<file path="src/rtl/or2_vector_checker_sat_counter.sv">
// Saturating up-counter: counts inc pulses and sticks at all-ones.
module sat_counter #(
   parameter int WIDTH = 32
) (
   input  logic             clk,
   input  logic             rst_n,
   input  logic             inc,
   output logic [WIDTH-1:0] count
);

   always_ff @(posedge clk or negedge rst_n) begin
      if (!rst_n) begin
         count <= '0;
      end else if (inc && (count != {WIDTH{1'b1}})) begin
         count <= count + {{(WIDTH-1){1'b0}}, 1'b1};
      end
   end

endmodule

</file>
<file path="config.mk">
export PLATFORM = asap7
export DESIGN_NAME = sat_counter
export DESIGN_NICKNAME = d
export VERILOG_FILES = /design/src/rtl/or2_vector_checker_sat_counter.sv
export SDC_FILE = /design/constraint.sdc
export NUM_CORES = 1
export LEC_CHECK = 0
export BUFFER_PORTS_ARGS = -buffer_cell BUFx4_ASAP7_75t_R
export CORE_ASPECT_RATIO = 2
export CORE_MARGIN = 1
export CORE_UTILIZATION = 45
export CORNER = BC
export DETAILED_ROUTE_END_ITERATION = 8
export HOLD_SLACK_MARGIN = 6.0
export PLACE_DENSITY = 0.68
export RECOVER_POWER = 100
export SYNTH_ARGS = -nofsm -noshare
export SYNTH_HDL_FRONTEND = slang
export SYNTH_SLANG_ARGS = --single-unit
</file>
<file path="constraint.sdc">
# times in ps, capacitances in fF
create_clock -name clk -period 670 [get_ports clk]
set_input_delay 134 -clock clk [delete_from_list [all_inputs] [get_ports clk]]
set_output_delay 134 -clock clk [all_outputs]
set_load 0.5 [all_outputs]
</file>
<file path="asap7_excerpts/config.mk">
# Some lines of asap7/config.mk
# The design's config.mk overrides what is set with ?=.
export DONT_USE_CELLS          = *x1p*_ASAP7* *xp*_ASAP7*
export DONT_USE_CELLS          += SDF* ICG*
export IO_PLACER_H             ?= M4
export IO_PLACER_V             ?= M5
export PLACE_DENSITY ?= 0.60
export MIN_ROUTING_LAYER       ?= M2
export MIN_CLK_ROUTING_LAYER   ?= M4
export MAX_ROUTING_LAYER       ?= M7
</file>
<file path="asap7_excerpts/tech.lef">
# Some lines of asap7/lef/asap7_tech_1x_201209.lef
LAYER M1
  TYPE ROUTING ;
  DIRECTION VERTICAL ;
  PITCH 0.036 ;
  WIDTH 0.018 ;
END M1
LAYER M2
  TYPE ROUTING ;
  DIRECTION HORIZONTAL ;
  WIDTH 0.018 ;
  PITCH 0.045 0.036 ;
END M2
LAYER M3
  TYPE ROUTING ;
  DIRECTION VERTICAL ;
  PITCH 0.036 ;
  WIDTH 0.018 ;
END M3
LAYER M4
  TYPE ROUTING ;
  DIRECTION HORIZONTAL ;
  PITCH 0.048 ;
  WIDTH 0.024 ;
END M4
LAYER M5
  TYPE ROUTING ;
  DIRECTION VERTICAL ;
  PITCH 0.048 ;
  WIDTH 0.024 ;
END M5
LAYER M6
  TYPE ROUTING ;
  DIRECTION HORIZONTAL ;
  PITCH 0.064 ;
  WIDTH 0.032 ;
END M6
LAYER M7
  TYPE ROUTING ;
  DIRECTION VERTICAL ;
  PITCH 0.064 ;
  WIDTH 0.032 ;
  TYPE ROUTING ;
  DIRECTION VERTICAL ;
END M7
# Some lines of asap7/lef/asap7sc7p5t_28_R_1x_220121a.lef
SITE asap7sc7p5t
  CLASS CORE ;
  SIZE 0.054 BY 0.270 ;
END asap7sc7p5t
</file>
<file path="asap7_excerpts/setRC.tcl">
# Some lines of asap7/setRC.tcl
# Resistance in kohm and capacitance in fF, per um of wire. Final timing uses extracted values instead.
set_layer_rc -layer M2 -resistance 4.62311E-02 -capacitance 1.84542E-01
set_layer_rc -layer M3 -resistance 3.63251E-02 -capacitance 1.53955E-01
set_layer_rc -layer M4 -resistance 2.03083E-02 -capacitance 1.89434E-01
set_layer_rc -layer M5 -resistance 1.93005E-02 -capacitance 1.71593E-01
set_layer_rc -layer M6 -resistance 1.18619E-02 -capacitance 1.76146E-01
set_layer_rc -layer M7 -resistance 1.25311E-02 -capacitance 1.47030E-01
set_wire_rc -signal -resistance 3.23151E-02 -capacitance 1.73323E-01
set_wire_rc -clock -resistance 5.13971E-02 -capacitance 1.44549E-01
</file>
<file path="asap7_excerpts/cells.lib">
/* Parts of the Liberty data used for synthesis and timing (excerpt, values as in the source). It
   holds, for a selection of cell families, the type with the most total area after synthesis of the
   first run. It also covers part of the worst setup path after synthesis of the first run. Some of
   that path's arcs have their delay table, in full. Further tables are examples, with their first
   few index points only. Units and nominal conditions, the same in each file, are given once.
   Everything else is left out. */
/* asap7/lib/NLDM/asap7sc7p5t_INVBUF_RVT_FF_nldm_220122.lib.gz */
library (asap7sc7p5t_INVBUF_RVT_FF_nldm_211120) {
  delay_model : table_lookup;
  capacitive_load_unit (1,ff);
  leakage_power_unit : "1pW";
  time_unit : "1ps";
  voltage_unit : "1V";
  nom_temperature : 0;
  nom_voltage : 0.77;
  operating_conditions (PVT_0P77V_0C) {
    process : 1;
    temperature : 0;
    voltage : 0.77;
  }
  cell (INVx1_ASAP7_75t_R) {
    area : 0.04374;
    leakage_power () {
      value : 32.6162;
    }
    pin (Y) {
      direction : output;
      function : "!A";
    }
    pin (A) {
      direction : input;
      capacitance : 0.683716;
    }
  }
}
/* asap7/lib/NLDM/asap7sc7p5t_SIMPLE_RVT_FF_nldm_211120.lib.gz */
library (asap7sc7p5t_SIMPLE_RVT_FF_nldm_250407) {
  lu_table_template (delay_template_7x7) {
    variable_1 : input_net_transition;
    variable_2 : total_output_net_capacitance;
  }
  power_lut_template (power_template_7x7) {
    variable_1 : input_transition_time;
    variable_2 : total_output_net_capacitance;
  }
  cell (NOR2x1_ASAP7_75t_R) {
    area : 0.08748;
    cell_leakage_power : 45.8729;
    leakage_power () {
      value : 45.8729;
    }
    pin (Y) {
      direction : output;
      function : "(!A * !B)";
    }
    pin (A) {
      direction : input;
      capacitance : 1.08944;
    }
    pin (B) {
      direction : input;
      capacitance : 1.10419;
    }
  }
  cell (OR2x2_ASAP7_75t_R) {
    area : 0.08748;
    pin (Y) {
      direction : output;
      function : "(A) + (B)";
      timing () {
        related_pin : "A";
        timing_sense : positive_unate;
        timing_type : combinational;
        cell_fall (delay_template_7x7) {
          index_1 ("5, 10, 20, 40, 80, 160, 320");
          index_2 ("1.44, 2.88, 5.76, 11.52, 23.04, 46.08, 92.16");
          values ( \
            "16.6202, 19.0773, 23.1727, 30.3887, 44.0183, 70.8838, 124.417", \
            "17.8061, 20.2612, 24.362, 31.584, 45.2245, 72.0898, 125.627", \
            "20.041, 22.4971, 26.5933, 33.8285, 47.4623, 74.31, 127.844", \
            "23.4809, 26.0188, 30.2268, 37.5396, 51.2088, 78.0433, 131.603", \
            "28.4383, 31.1127, 35.4661, 42.9243, 56.6673, 83.543, 137.121", \
            "35.5634, 38.444, 43.0284, 50.6756, 64.5327, 91.4871, 145.055", \
            "45.8059, 49.0244, 54.0396, 62.037, 76.1454, 103.123, 156.634" \
          );
        }
      }
    }
    pin (A) {
      direction : input;
      capacitance : 0.574119;
    }
    pin (B) {
      direction : input;
      capacitance : 0.572042;
    }
  }
  cell (OR4x1_ASAP7_75t_R) {
    area : 0.10206;
    cell_leakage_power : 68.2901;
    leakage_power () {
      value : 68.2901;
    }
    pin (Y) {
      direction : output;
      function : "(A) + (B) + (C) + (D)";
      internal_power () {
        related_pin : "D";
        rise_power (power_template_7x7) {
          index_1 ("5, 10, 20");
          index_2 ("0.72, 1.44, 2.88");
          values ( \
            "0.312288, 0.322456, 0.33174", \
            "0.309583, 0.319919, 0.328465", \
            "0.306128, 0.313366, 0.321875" \
          );
        }
      }
    }
    pin (A) {
      direction : input;
      capacitance : 0.65693;
    }
    pin (B) {
      direction : input;
      capacitance : 0.613645;
    }
    pin (C) {
      direction : input;
      capacitance : 0.612334;
    }
    pin (D) {
      direction : input;
      capacitance : 0.630443;
    }
  }
  cell (XNOR2x2_ASAP7_75t_R) {
    area : 0.16038;
    cell_leakage_power : 154.365;
    leakage_power () {
      value : 154.365;
    }
    pin (Y) {
      direction : output;
      function : "(A * B) + (!A * !B)";
      timing () {
        related_pin : "B";
        timing_sense : non_unate;
        timing_type : combinational;
        cell_rise (delay_template_7x7) {
          index_1 ("5, 10, 20, 40, 80, 160, 320");
          index_2 ("1.44, 2.88, 5.76, 11.52, 23.04, 46.08, 92.16");
          values ( \
            "20.2804, 22.5535, 26.6155, 34.3538, 49.5949, 79.9903, 140.713", \
            "21.748, 24.0141, 28.081, 35.8203, 51.0566, 81.4498, 142.173", \
            "24.3823, 26.647, 30.717, 38.4573, 53.7024, 84.1071, 144.818", \
            "27.984, 30.251, 34.3231, 42.0639, 57.2969, 87.6904, 148.423", \
            "33.1852, 35.4639, 39.5367, 47.2814, 62.5536, 92.9038, 153.617", \
            "40.6356, 42.9341, 47.0218, 54.7773, 70.0252, 100.459, 161.107", \
            "51.6216, 53.9281, 58.0407, 65.8239, 81.1063, 111.496, 172.279" \
          );
        }
      }
    }
    pin (A) {
      direction : input;
      capacitance : 1.08224;
    }
    pin (B) {
      direction : input;
      capacitance : 1.01434;
    }
  }
}
/* asap7/lib/NLDM/asap7sc7p5t_SEQ_RVT_FF_nldm_220123.lib */
library (asap7sc7p5t_SEQ_RVT_FF_nldm_220123) {
  power_lut_template (passive_power_template_7x1) {
    variable_1 : input_transition_time;
  }
  cell (DFFASRHQNx1_ASAP7_75t_R) {
    area : 0.37908;
    leakage_power () {
      value : 190.671;
    }
    pin (QN) {
      direction : output;
      function : "IQN";
    }
    pin (CLK) {
      direction : input;
      capacitance : 0.503152;
      internal_power () {
        when : "(!D * !RESETN * !SETN * !QN)";
        rise_power (passive_power_template_7x1) {
          index_1 ("5, 10");
          values ( \
            "0.3345, 0.32966" \
          );
        }
      }
    }
    pin (D) {
      direction : input;
      capacitance : 0.623429;
    }
    pin (RESETN) {
      direction : input;
      capacitance : 0.802909;
    }
    pin (SETN) {
      direction : input;
      capacitance : 1.16446;
    }
    ff (IQN,IQNN) {
      clear : "!SETN";
      clocked_on : "CLK";
      next_state : "!D";
      preset : "!RESETN";
    }
  }
}
</file>
The excerpt's cells in the synthesized netlist of the first run:

Instances and area
* DFFASRHQNx1: count 32, area 12.131 µm²
* OR4x1: count 24, area 2.449 µm²
* XNOR2x2: count 14, area 2.245 µm²
* INVx1: count 33, area 1.443 µm²
* NOR2x1: count 11, area 0.962 µm²
* OR2x2: count 5, area 0.437 µm²
* other types (16): count 58, area 5.992 µm²
* total: count 177, area 25.661 µm²

Slew, load and delay along the worst setup path after synthesis of the first run:

OpenSTA, ideal clock, no wires.

* path type: input to register
* arrival at the input port: 134.0 ps

Arcs
* INVx1: arc A->Y, edge in and out rise->fall, slew at the input 0.0 ps, fanout 6, load capacitance 3.53 fF, cell delay 9.6 ps, arrival at the output 143.6 ps
* OR2x2: arc A->Y, edge in and out fall->fall, slew at the input 18.1 ps, fanout 1, load capacitance 0.58 fF, cell delay 18.1 ps, arrival at the output 161.8 ps
* BUFx2: arc A->Y, edge in and out fall->fall, slew at the input 6.0 ps, fanout 10, load capacitance 6.94 fF, cell delay 21.2 ps, arrival at the output 182.9 ps
* OR2x2: arc A->Y, edge in and out fall->fall, slew at the input 20.1 ps, fanout 2, load capacitance 1.13 fF, cell delay 19.5 ps, arrival at the output 202.5 ps
* OR5x1: arc D->Y, edge in and out fall->fall, slew at the input 7.4 ps, fanout 2, load capacitance 1.55 fF, cell delay 35.0 ps, arrival at the output 237.5 ps
* XNOR2x2: arc B->Y, edge in and out fall->rise, slew at the input 16.0 ps, fanout 1, load capacitance 0.62 fF, cell delay 22.0 ps, arrival at the output 259.5 ps

* data arrival time: 259.5 ps
* data required time: 655.3 ps
* slack: 395.8 ps

==> key figures, run 1 <==
Clock tree
  – Hold buffers post-CTS: 0
  – CTS Buf Count: 5
  – Clock latency at the later pin of the worst-skew pair: 36 ps
  – Post-cts repair resize count: 0
  – CTS tree: done
  – Clk buf depth: 2
  – Clock root cell: BUFx2
  – Post-CTS Setup Inserts: 0
  – Clock transition at path regs: 19 ps
  – CTS H-tree depth: 2
  – CTS Sinks: 32

Synthesis
  – Async SR Flop Fraction: 100.0%
  – Post-Synthesis Cells: 177
  – Syn Area/Cell: 0.1450 um2
  – Top cell type by total area after synthesis: DFFASRHQNx1
  – Yosys top cell area share: 47.27%
  – Top post-synthesis cells by count: INVx1 (33), DFFASRHQNx1 (32), OR4x1 (24)
  – Count leader, synth: INVx1
  – Post-synthesis sequential area ratio: 47.27%
  – Netlist Area Pre-Place: 25.66 um2
  – Synth Flop Type: DFFASRHQNx1
  – #FFs+latches synth: 32
  – Top cells by area, synth: DFFASRHQNx1 (47%), OR4x1 (9.5%), XNOR2x2 (8.8%)
  – Ys Warns: 1
  – Synth cell types: 22

Die
  – Core ar.: 55.72 um2
  – Initial Util: 46.05%
  – Die Wd: 7.339 um
  – Top-Level Pins: 35
  – Row Count: 39
  – Area of the die: 93.04 um2
  – Height of the die: 12.68 um

Timing
  – Hold slack: 42.20 ps
  – Unrepaired setup endpoints after global routing: false
  – Max Clk Rate: 3603 MHz
  – Hold Violations, Final: 0
  – Final setup fails: 0
  – Post-route setup TNS: 0 ps
  – Final Max Slew Viols: 0
  – Tmin final: 277.5 ps
  – Max transition margin: 59.97%
  – Final period utilization: 41.42%
  – Clk_skew: 2.274 ps
  – Worst Tran Pin Value: 128.1 ps

Pwr
  – Power, Total: 0.1925 mW
  – Peak supply drop: 2391 uV
  – Leak pwr: 16.60 nW
  – PwrDens: 5900 nW/um2

Layout
  – Max FFs per register: 32
  – NumNets Final: 246
  – Area grow syn2layout: 27.16%
  – ANT cells: 0
  – Fraction of layout cells with a size suffix above 1: 27.80%
  – Largest regs: count (32)
  – Largest reg by FF count: count
  – Core Util, Final: 58.56%
  – Finished Cell Area: 32.63 um2

Place
  – PortBufs: 34
  – RePlAce Congestion: 0.5257
  – Area after DPL: 32.29 um2
  – Final HPWL DP: 422.3 um

Drt
  – Detailed Route WL: 540 um
  – Starting DRT DRC Count: 29
  – Routed vias: 1874
  – Antenna Nets Post-Route: 0
  – Number of remaining DRC errors: 0
  – Drt via density: 5.875
  – Avg WL per Cell: 1.693 um
  – Drt first pass iters: 2

Hold path
  – Hold endpoint: count[4]$_DFFE_PN0P_
  – Worst Hold Class: register to register
  – Hold depth: 1
  – Hold path start: count[4]$_DFFE_PN0P_

Setup path
  – R2r startpoint: count[9]$_DFFE_PN0P_
  – WP data required: 694 ps
  – CP max FO: 24
  – Worst setup EP type: register
  – Crit Path Class: register to register
  – CP Data Arrival Time: 301 ps
  – Worst R2R End: count[23]$_DFFE_PN0P_
  – R2R depth: 5
  – Worst R2R Setup Slack: 392 ps
  – CP startpoint kind: register

Run
  – Max-Cap Viols: 0

GRT
  – Vias in the first global route: 1824
  – GR Util All Layers: 7.510%
  – Largest net degree at the start of global routing: 33
  – First-pass GRT wire length: 873 um
  – Gr ovfl total: 0

Status
  – Run status: completed
[power by group]
part           leakage (nW)  internal (mW)  switching (mW)
Combinational          12.6         0.0408          0.0236
Clock                 0.217         0.0101          0.0215
Sequential             3.78         0.0781          0.0184
Total                  16.6          0.129          0.0635
[how the worst max path moves through the flow]
stage	startpoint	to	slack [ps]	depth (start not counted)
2_1_floorplan	inc	count[29]$_DFFE_PN0P_	396	6
3_3_place_gp	inc	count[26]$_DFFE_PN0P_	370	6
3_5_place_dp	inc	count[26]$_DFFE_PN0P_	367	6
4_1_cts	count[9]$_DFFE_PN0P_	count[23]$_DFFE_PN0P_	393	5
5_1_grt	count[9]$_DFFE_PN0P_	count[23]$_DFFE_PN0P_	384	5
6_report	count[9]$_DFFE_PN0P_	count[23]$_DFFE_PN0P_	392	5
[layer usage]
layer  wire [um]  vias up  GRT usage [%]
M3           316       76          17.08
M1             -      707              -
M5            27        0          3.541
M2           168     1059          13.34
M6             0        0              0
M4            27       32          2.193
M7             0        -              0
[cell usage in the layout (no fill, tap or decap), types with 2 or more instances in the layout]
master,Yosys,layout
AND2x2,3,3
TIEHIx1,1,32
DFFASRHQNx1,32,32
BUFx4,0,33
INVx1,33,33
OR3x1,14,14
NOR2x1,11,11
AO21x1,3,3
OA21x2,5,5
OR4x1,24,24
OR5x1,10,10
AOI22x1,2,2
AOI21x1,7,7
NOR3x1,2,2
XNOR2x2,14,14
OR2x2,5,5
BUFx2,4,6
[area by class of cell]
type | instances | area, um2
clock buffer | 5 | 0.3645
fill | 321 | 23.09
inverter | 33 | 1.443
multi-input combinational | 105 | 11.58
sequential | 32 | 12.13
tap | 78 | 2.274
tie | 32 | 1.400
timing repair buffer | 34 | 3.441
[through the flow]
| stage | worst slack, ps | cells |
|---|---|---|
| floorplan | 395.8 | 208 |
| global placement | 369.7 | 314 |
| detailed placement | 367.3 | 314 |
| CTS | 392.7 | 319 |
| global route | 383.8 | 319 |
| finish | 392.5 | 319 |
[critical path, cell delays in order, from the launching register on]
cell and delay, ps:
DFFASRHQNx1 60, OR4x1 43, OR4x1 38, NOR3x1 62, NOR2x1 32, XNOR2x2 27
[cell families after synthesis]
family | Yosys count | share of synthesized area, %
AOI/OAI and AO/OA | 18 | 7.898
buffers and inverters | 39 | 7.443
other | 1 | 0.1705
xor gates and xnor gates | 15 | 9.432
DFF | 32 | 47.27
and+or+nand+nor | 72 | 27.78
No activity file was read; power rests on OpenSTA's default activity.
==> run 2: changes to the inputs <==
--- a/config.mk
+++ b/config.mk
@@ -5,6 +5,7 @@
 export SDC_FILE = /design/constraint.sdc
 export NUM_CORES = 1
 export LEC_CHECK = 0
+export ABC_AREA = 1
 export BUFFER_PORTS_ARGS = -buffer_cell BUFx4_ASAP7_75t_R
 export CORE_ASPECT_RATIO = 2
 export CORE_MARGIN = 1
@@ -12,7 +13,7 @@
 export CORNER = BC
 export DETAILED_ROUTE_END_ITERATION = 8
 export HOLD_SLACK_MARGIN = 6.0
-export PLACE_DENSITY = 0.68
+export PLACE_DENSITY = 0.66
 export RECOVER_POWER = 100
 export SYNTH_ARGS = -nofsm -noshare
 export SYNTH_HDL_FRONTEND = slang
==> constraint.sdc (replaced) <==
# times in ps, capacitances in fF
create_clock -name clk -period 280 [get_ports clk]
set_input_delay 56 -clock clk [delete_from_list [all_inputs] [get_ports clk]]
set_output_delay 56 -clock clk [all_outputs]
set_load 0.5 [all_outputs]
==> key figures, run 2 <==
Timing
  – Hold Violations, Final: 0
  – Final Max Slew Viols: 0
  – Final period utilization: 90.56%
  – Final setup fails: 0
  – Post-route setup TNS: 0 ps
  – Unrepaired setup endpoints after global routing: false
  – Clk_skew: 2.601 ps
  – Max transition margin: 63.94%
  – Max Clk Rate: 3944 MHz
  – Worst Tran Pin Value: 115.4 ps
  – Hold slack: 29.07 ps
  – Tmin final: 253.6 ps

Clock tree
  – Post-cts repair resize count: 0
  – CTS Buf Count: 5
  – Post-CTS Setup Inserts: 0
  – CTS tree: done
  – Hold buffers post-CTS: 0
  – Clock root cell: BUFx4
  – Clock transition at path regs: 17 ps
  – CTS H-tree depth: 2
  – Clk buf depth: 2
  – Clock latency at the later pin of the worst-skew pair: 42 ps
  – CTS Sinks: 32

Synthesis
  – Top cell type by total area after synthesis: DFFASRHQNx1
  – Ys Warns: 1
  – Post-synthesis sequential area ratio: 30.95%
  – Post-Synthesis Cells: 297
  – Top cells by area, synth: DFFASRHQNx1 (31%), NOR2x1 (13%), NAND2x1 (12%)
  – Count leader, synth: NOR2x1
  – Top post-synthesis cells by count: NOR2x1 (56), NAND2x1 (53), INVx1 (43)
  – Netlist Area Pre-Place: 39.19 um2
  – Synth Flop Type: DFFASRHQNx1
  – Synth cell types: 23
  – Syn Area/Cell: 0.1320 um2
  – Yosys top cell area share: 30.95%
  – #FFs+latches synth: 32
  – Async SR Flop Fraction: 100.0%

Drt
  – Avg WL per Cell: 1.679 um
  – Detailed Route WL: 786 um
  – Number of remaining DRC errors: 0
  – M3 WL post-DR: 489 um
  – Drt via density: 5.295
  – Routed vias: 2478
  – Starting DRT DRC Count: 6
  – Wire length on M2: 238 um
  – DR WL M4: 33 um
  – Drt first pass iters: 3
  – Antenna Nets Post-Route: 0

Layout
  – Largest regs: count (32)
  – Reg area: 12.13 um2
  – NumNets Final: 374
  – Area grow syn2layout: 20.02%
  – Commonest non-fill, non-tap cell in the layout: NOR2x1
  – Fraction of layout cells with a size suffix above 1: 29.84%
  – Largest reg by FF count: count
  – Area of the multi-input gates: 23.79 um2
  – Most frequent cells in the layout: NOR2x1 (58), NAND2x1 (57), INVx1 (43)
  – Fill cells: 516
  – ANT cells: 0
  – Max FFs per register: 32

Setup path
  – Crit Path Class: register to register
  – WP data required: 308 ps
  – Critical path, cell by cell: NOR2x2, NAND2x2, NOR2x1, AND2x2, NAND2x2, BUFx2, NAND2x2, XOR2x2
  – CP Data Arrival Time: 282 ps
  – Crit-path slowest cell: DFFASRHQNx1
  – Cell mode on critical path: NAND2x2
  – Worst R2R Setup Slack: 26 ps
  – Largest stage delay, worst path: 57 ps
  – Worst setup EP type: register
  – CP startpoint kind: register
  – CP max FO: 7

Run
  – Max-Cap Viols: 0

GRT
  – Gr ovfl total: 0
  – Largest net degree at the start of global routing: 33
  – Vias in the first global route: 2514
  – GR Util All Layers: 7.870%
  – First-pass GRT wire length: 1261 um

Die
  – Height of the die: 15.20 um
  – Area of the die: 130.7 um2
  – Core ar.: 84.68 um2
  – Row Count: 48
  – Top-Level Pins: 35
  – Initial Util: 46.28%
  – Die Wd: 8.598 um

Pwr
  – Leak pwr: 26.32 nW
  – PwrDens: 12270 nW/um2
  – Peak supply drop: 2726 uV

Status
  – Run status: completed

Place
  – Final HPWL DP: 674.1 um
  – RePlAce Congestion: 0.5169
  – PortBufs: 34

Hold path
  – Worst Hold Class: primary input to async pin
==> run 2: changes by cell type after synthesis, moves of 13 or more <==
cell	before	now
NAND2x1	0	53
NAND2x2	0	23
NOR2x1	11	56
OAI21x1	0	14
OR3x1	14	1
OR4x1	24	0
XNOR2x2	14	1
XOR2x2	0	23
==> run 2: stage by stage <==
step	util (%)	power [mW]	worst slack (ps)	instance area, um2	cells
3_5_place_dp	55.08	0.4504	46.46	46.64	460
3_3_place_gp	55.08	0.4495	50.00	46.64	460
5_1_grt	55.54	0.5983	17.83	47.04	468
6_report	55.54	0.5770	26.44	47.04	468
2_1_floorplan	-	0.3814	64.23	40.55	328
4_1_cts	56.13	0.5859	43.71	47.53	468
==> run 2: path summary, 6_finish.rpt <==
| kind | from | to | cells past startpoint |
|---|---|---|---|
| max | count[0]$_DFFE_PN0P_ | count[13]$_DFFE_PN0P_ | 8 |
| min | rst_n | count[29]$_DFFE_PN0P_ | 1 |
| max reg2reg | count[0]$_DFFE_PN0P_ | count[13]$_DFFE_PN0P_ | 8 |
| min reg2reg | count[31]$_DFFE_PN0P_ | count[31]$_DFFE_PN0P_ | 1 |
| max in group asynchronous | rst_n | count[8]$_DFFE_PN0P_ | 1 |
| min in group clk | count[31]$_DFFE_PN0P_ | count[31]$_DFFE_PN0P_ | 1 |
==> run 2: cell families (layout without fill, tap and decap cells) <==
family          after synthesis  in the layout  share of synthesized area [%]
simple gates                167            167                          44.83
buf+inv                      49             93                          7.180
flops                        32             32                          30.95
compound gates               24             24                          7.106
xor+xnor                     24             24                          9.821
other cells                   1             32                         0.1116
==> run 2: where the power goes <==
part | switching (mW) | internal [mW]
Combinational | 0.113 | 0.113
Clock | 0.0630 | 0.0730
Sequential | 0.0475 | 0.168
Total | 0.223 | 0.354
==> run 2: metal layers <==
metal  up-vias  track usage (%)  part of all wire, %
M1         998                -                    -
M2        1380            12.52                   30
M3          78            20.46                   62
M4          22            1.573                  4.2
M5           0            2.849                  3.1
M6           0                0                    0
M7           -                0                    0
==> run 2: worst max-delay path, delay by kind of cell, from the launching register on <==
family / cells / cell delay, ps
simple gates: 6 / 130
buf+inv: 1 / 27
xor+xnor: 1 / 23
flops: 1 / 57
==> run 2: area by class of cell <==
cell class | instances | share of cell area [%]
clock buffers | 7 | 1.736
inverters | 45 | 4.247
clock inverters | 1 | 0.1550
repair buffers | 40 | 8.555
well taps | 96 | 5.952
flip-flops and latches | 32 | 25.79
multi-input cells | 215 | 50.59
tie cells | 32 | 2.976
==> run 3: changes to the inputs <==
--- a/config.mk
+++ b/config.mk
@@ -13,7 +13,7 @@
 export CORNER = BC
 export DETAILED_ROUTE_END_ITERATION = 8
 export HOLD_SLACK_MARGIN = 6.0
-export PLACE_DENSITY = 0.66
+export PLACE_DENSITY_LB_ADDON = 0.2
 export RECOVER_POWER = 100
 export SYNTH_ARGS = -nofsm -noshare
 export SYNTH_HDL_FRONTEND = slang
==> key figures, run 3 (synthesis results as in run 2) <==
Status
  – Run status: completed

Die
  – Core ar.: 84.68 um2
  – Area of the die: 130.7 um2
  – Top-Level Pins: 35
  – Die Wd: 8.598 um
  – Row Count: 48
  – Height of the die: 15.20 um
  – Initial Util: 46.28%

Pwr
  – Leak pwr: 26.39 nW
  – Power, Total: 0.5668 mW
  – P_int: 0.3481 mW
  – Combinational Power Share: 40.1%
  – Psw: 0.2187 mW
  – Switch share: 38.58%
  – Peak supply drop: 2671 uV
  – Sequential Power Share: 37.6%
  – PwrDens: 12020 nW/um2
  – Clk pwr share: 22.3%

Layout
  – Area grow syn2layout: 20.35%
  – ANT cells: 0
  – Commonest non-fill, non-tap cell in the layout: NOR2x1
  – Fraction of layout cells with a size suffix above 1: 30.83%
  – NumNets Final: 375
  – Largest regs: count (32)
  – Max FFs per register: 32
  – Most frequent cells in the layout: NOR2x1 (58), NAND2x1 (54), INVx1 (43)
  – Fill cells: 520
  – Largest reg by FF count: count

Timing
  – Unrepaired setup endpoints after global routing: false
  – Tmin final: 258.8 ps
  – Hold Violations, Final: 0
  – Final setup fails: 0
  – Max Clk Rate: 3864 MHz
  – Worst Tran Pin Value: 110.7 ps
  – Max transition margin: 65.39%
  – Final period utilization: 92.42%
  – Final Max Slew Viols: 0
  – Clk_skew: 2.339 ps
  – Post-route setup TNS: 0 ps

Hold path
  – Worst Hold Class: primary input to async pin

Drt
  – Number of remaining DRC errors: 0
  – Antenna Nets Post-Route: 0
  – Drt first pass iters: 2
  – Routed vias: 2512
  – Detailed Route WL: 788 um
  – Drt via density: 5.356
  – Starting DRT DRC Count: 13
  – Avg WL per Cell: 1.680 um

GRT
  – Largest net degree at the start of global routing: 33
  – Gr ovfl total: 0
  – GR Util All Layers: 7.773%
  – First-pass GRT wire length: 1249 um
  – Vias in the first global route: 2565

Run
  – Max-Cap Viols: 0

Setup path
  – CP Data Arrival Time: 287 ps
  – Setup crit end: count[6]$_DFFE_PN0P_
  – CP max FO: 10
  – R2r startpoint: count[0]$_DFFE_PN0P_
  – Crit Path Class: register to register
  – CP Launch Point: count[0]$_DFFE_PN0P_
  – CP startpoint kind: register
  – Worst setup EP type: register
  – WP data required: 308 ps
  – R2R depth: 8
  – Worst R2R Setup Slack: 21 ps
  – Worst R2R End: count[6]$_DFFE_PN0P_

Clock tree
  – Clk buf depth: 2
  – CTS Buf Count: 5
  – Post-cts repair resize count: 0
  – Clock root cell: BUFx4
  – Hold buffers post-CTS: 0
  – CTS tree: done
  – Clock latency at the later pin of the worst-skew pair: 41 ps
  – CTS H-tree depth: 2
  – CTS Sinks: 32
  – Post-CTS Setup Inserts: 0
  – Clock transition at path regs: 15 ps

Place
  – Final HPWL DP: 665.6 um
  – RePlAce Congestion: 0.5110
  – PortBufs: 34
run 3: worst min path at each step:
stage	from	end	slack, ps	depth (start not counted)
after CTS	rst_n	count[21]$_DFFE_PN0P_	25	1
after global routing	rst_n	count[21]$_DFFE_PN0P_	33	1
after global placement	count[31]$_DFFE_PN0P_	count[31]$_DFFE_PN0P_	41	1
after detailed placement	count[31]$_DFFE_PN0P_	count[31]$_DFFE_PN0P_	42	1
final	rst_n	count[27]$_DFFE_PN0P_	32	1
after floorplan	rst_n	count[0]$_DFFE_PN0P_	39	0
run 3: cell type report:
class / instances / area (um2) / area share, %
Multi-Input combinational cell: 215 / 23.97 / 50.82
Sequential cell: 32 / 12.13 / 25.72
Timing Repair Buffer: 41 / 4.039 / 8.563
Clock buffer: 8 / 0.8311 / 1.762
Tap cell: 96 / 2.799 / 5.935
Inverter: 45 / 1.997 / 4.235
Tie cell: 32 / 1.400 / 2.968
run 3: routing by layer:
metal | vias to the layer above | GRT usage, % | wire length, um | part of all wire, %
M4 | 23 | 1.634 | 42 | 5.3
M7 | - | 0 | 0 | 0
M3 | 95 | 20.34 | 488 | 62
M5 | 0 | 2.687 | 25 | 3.2
M2 | 1394 | 12.25 | 231 | 29
M6 | 0 | 0 | 0 | 0
M1 | 1000 | - | - | -
run 3: stage by stage:
stage	hold slack [ps]	std cells	setup WS, ps	area, um2	utilization, %
floorplan	39.10	328	64.23	40.55	-
global placement	41.29	461	38.49	46.67	55.11
detailed placement	41.67	461	35.91	46.67	55.11
CTS	24.68	469	33.24	47.50	56.09
global route	33.19	469	13.25	47.17	55.70
finish	31.68	469	21.22	47.17	55.70
run 3: power groups by stage:
stage                     Combinational, mW  Clock, mW  Sequential [mW]
after floorplan                       0.167          0            0.215
final                                 0.227      0.127            0.213
after CTS                             0.231      0.130            0.216
after detailed placement              0.230          0            0.220
after global placement                0.229          0            0.219
after global routing                  0.238      0.134            0.215
run 3: worst max-delay path, stage by stage, from the launching register on:
cell and delay [ps]:
DFFASRHQNx1 53, NOR2x1 29, NAND2x2 26, NOR2x2 22, AND2x2 24, NAND2x2 28, BUFx2 28, NAND2x2 7
XOR2x2 23
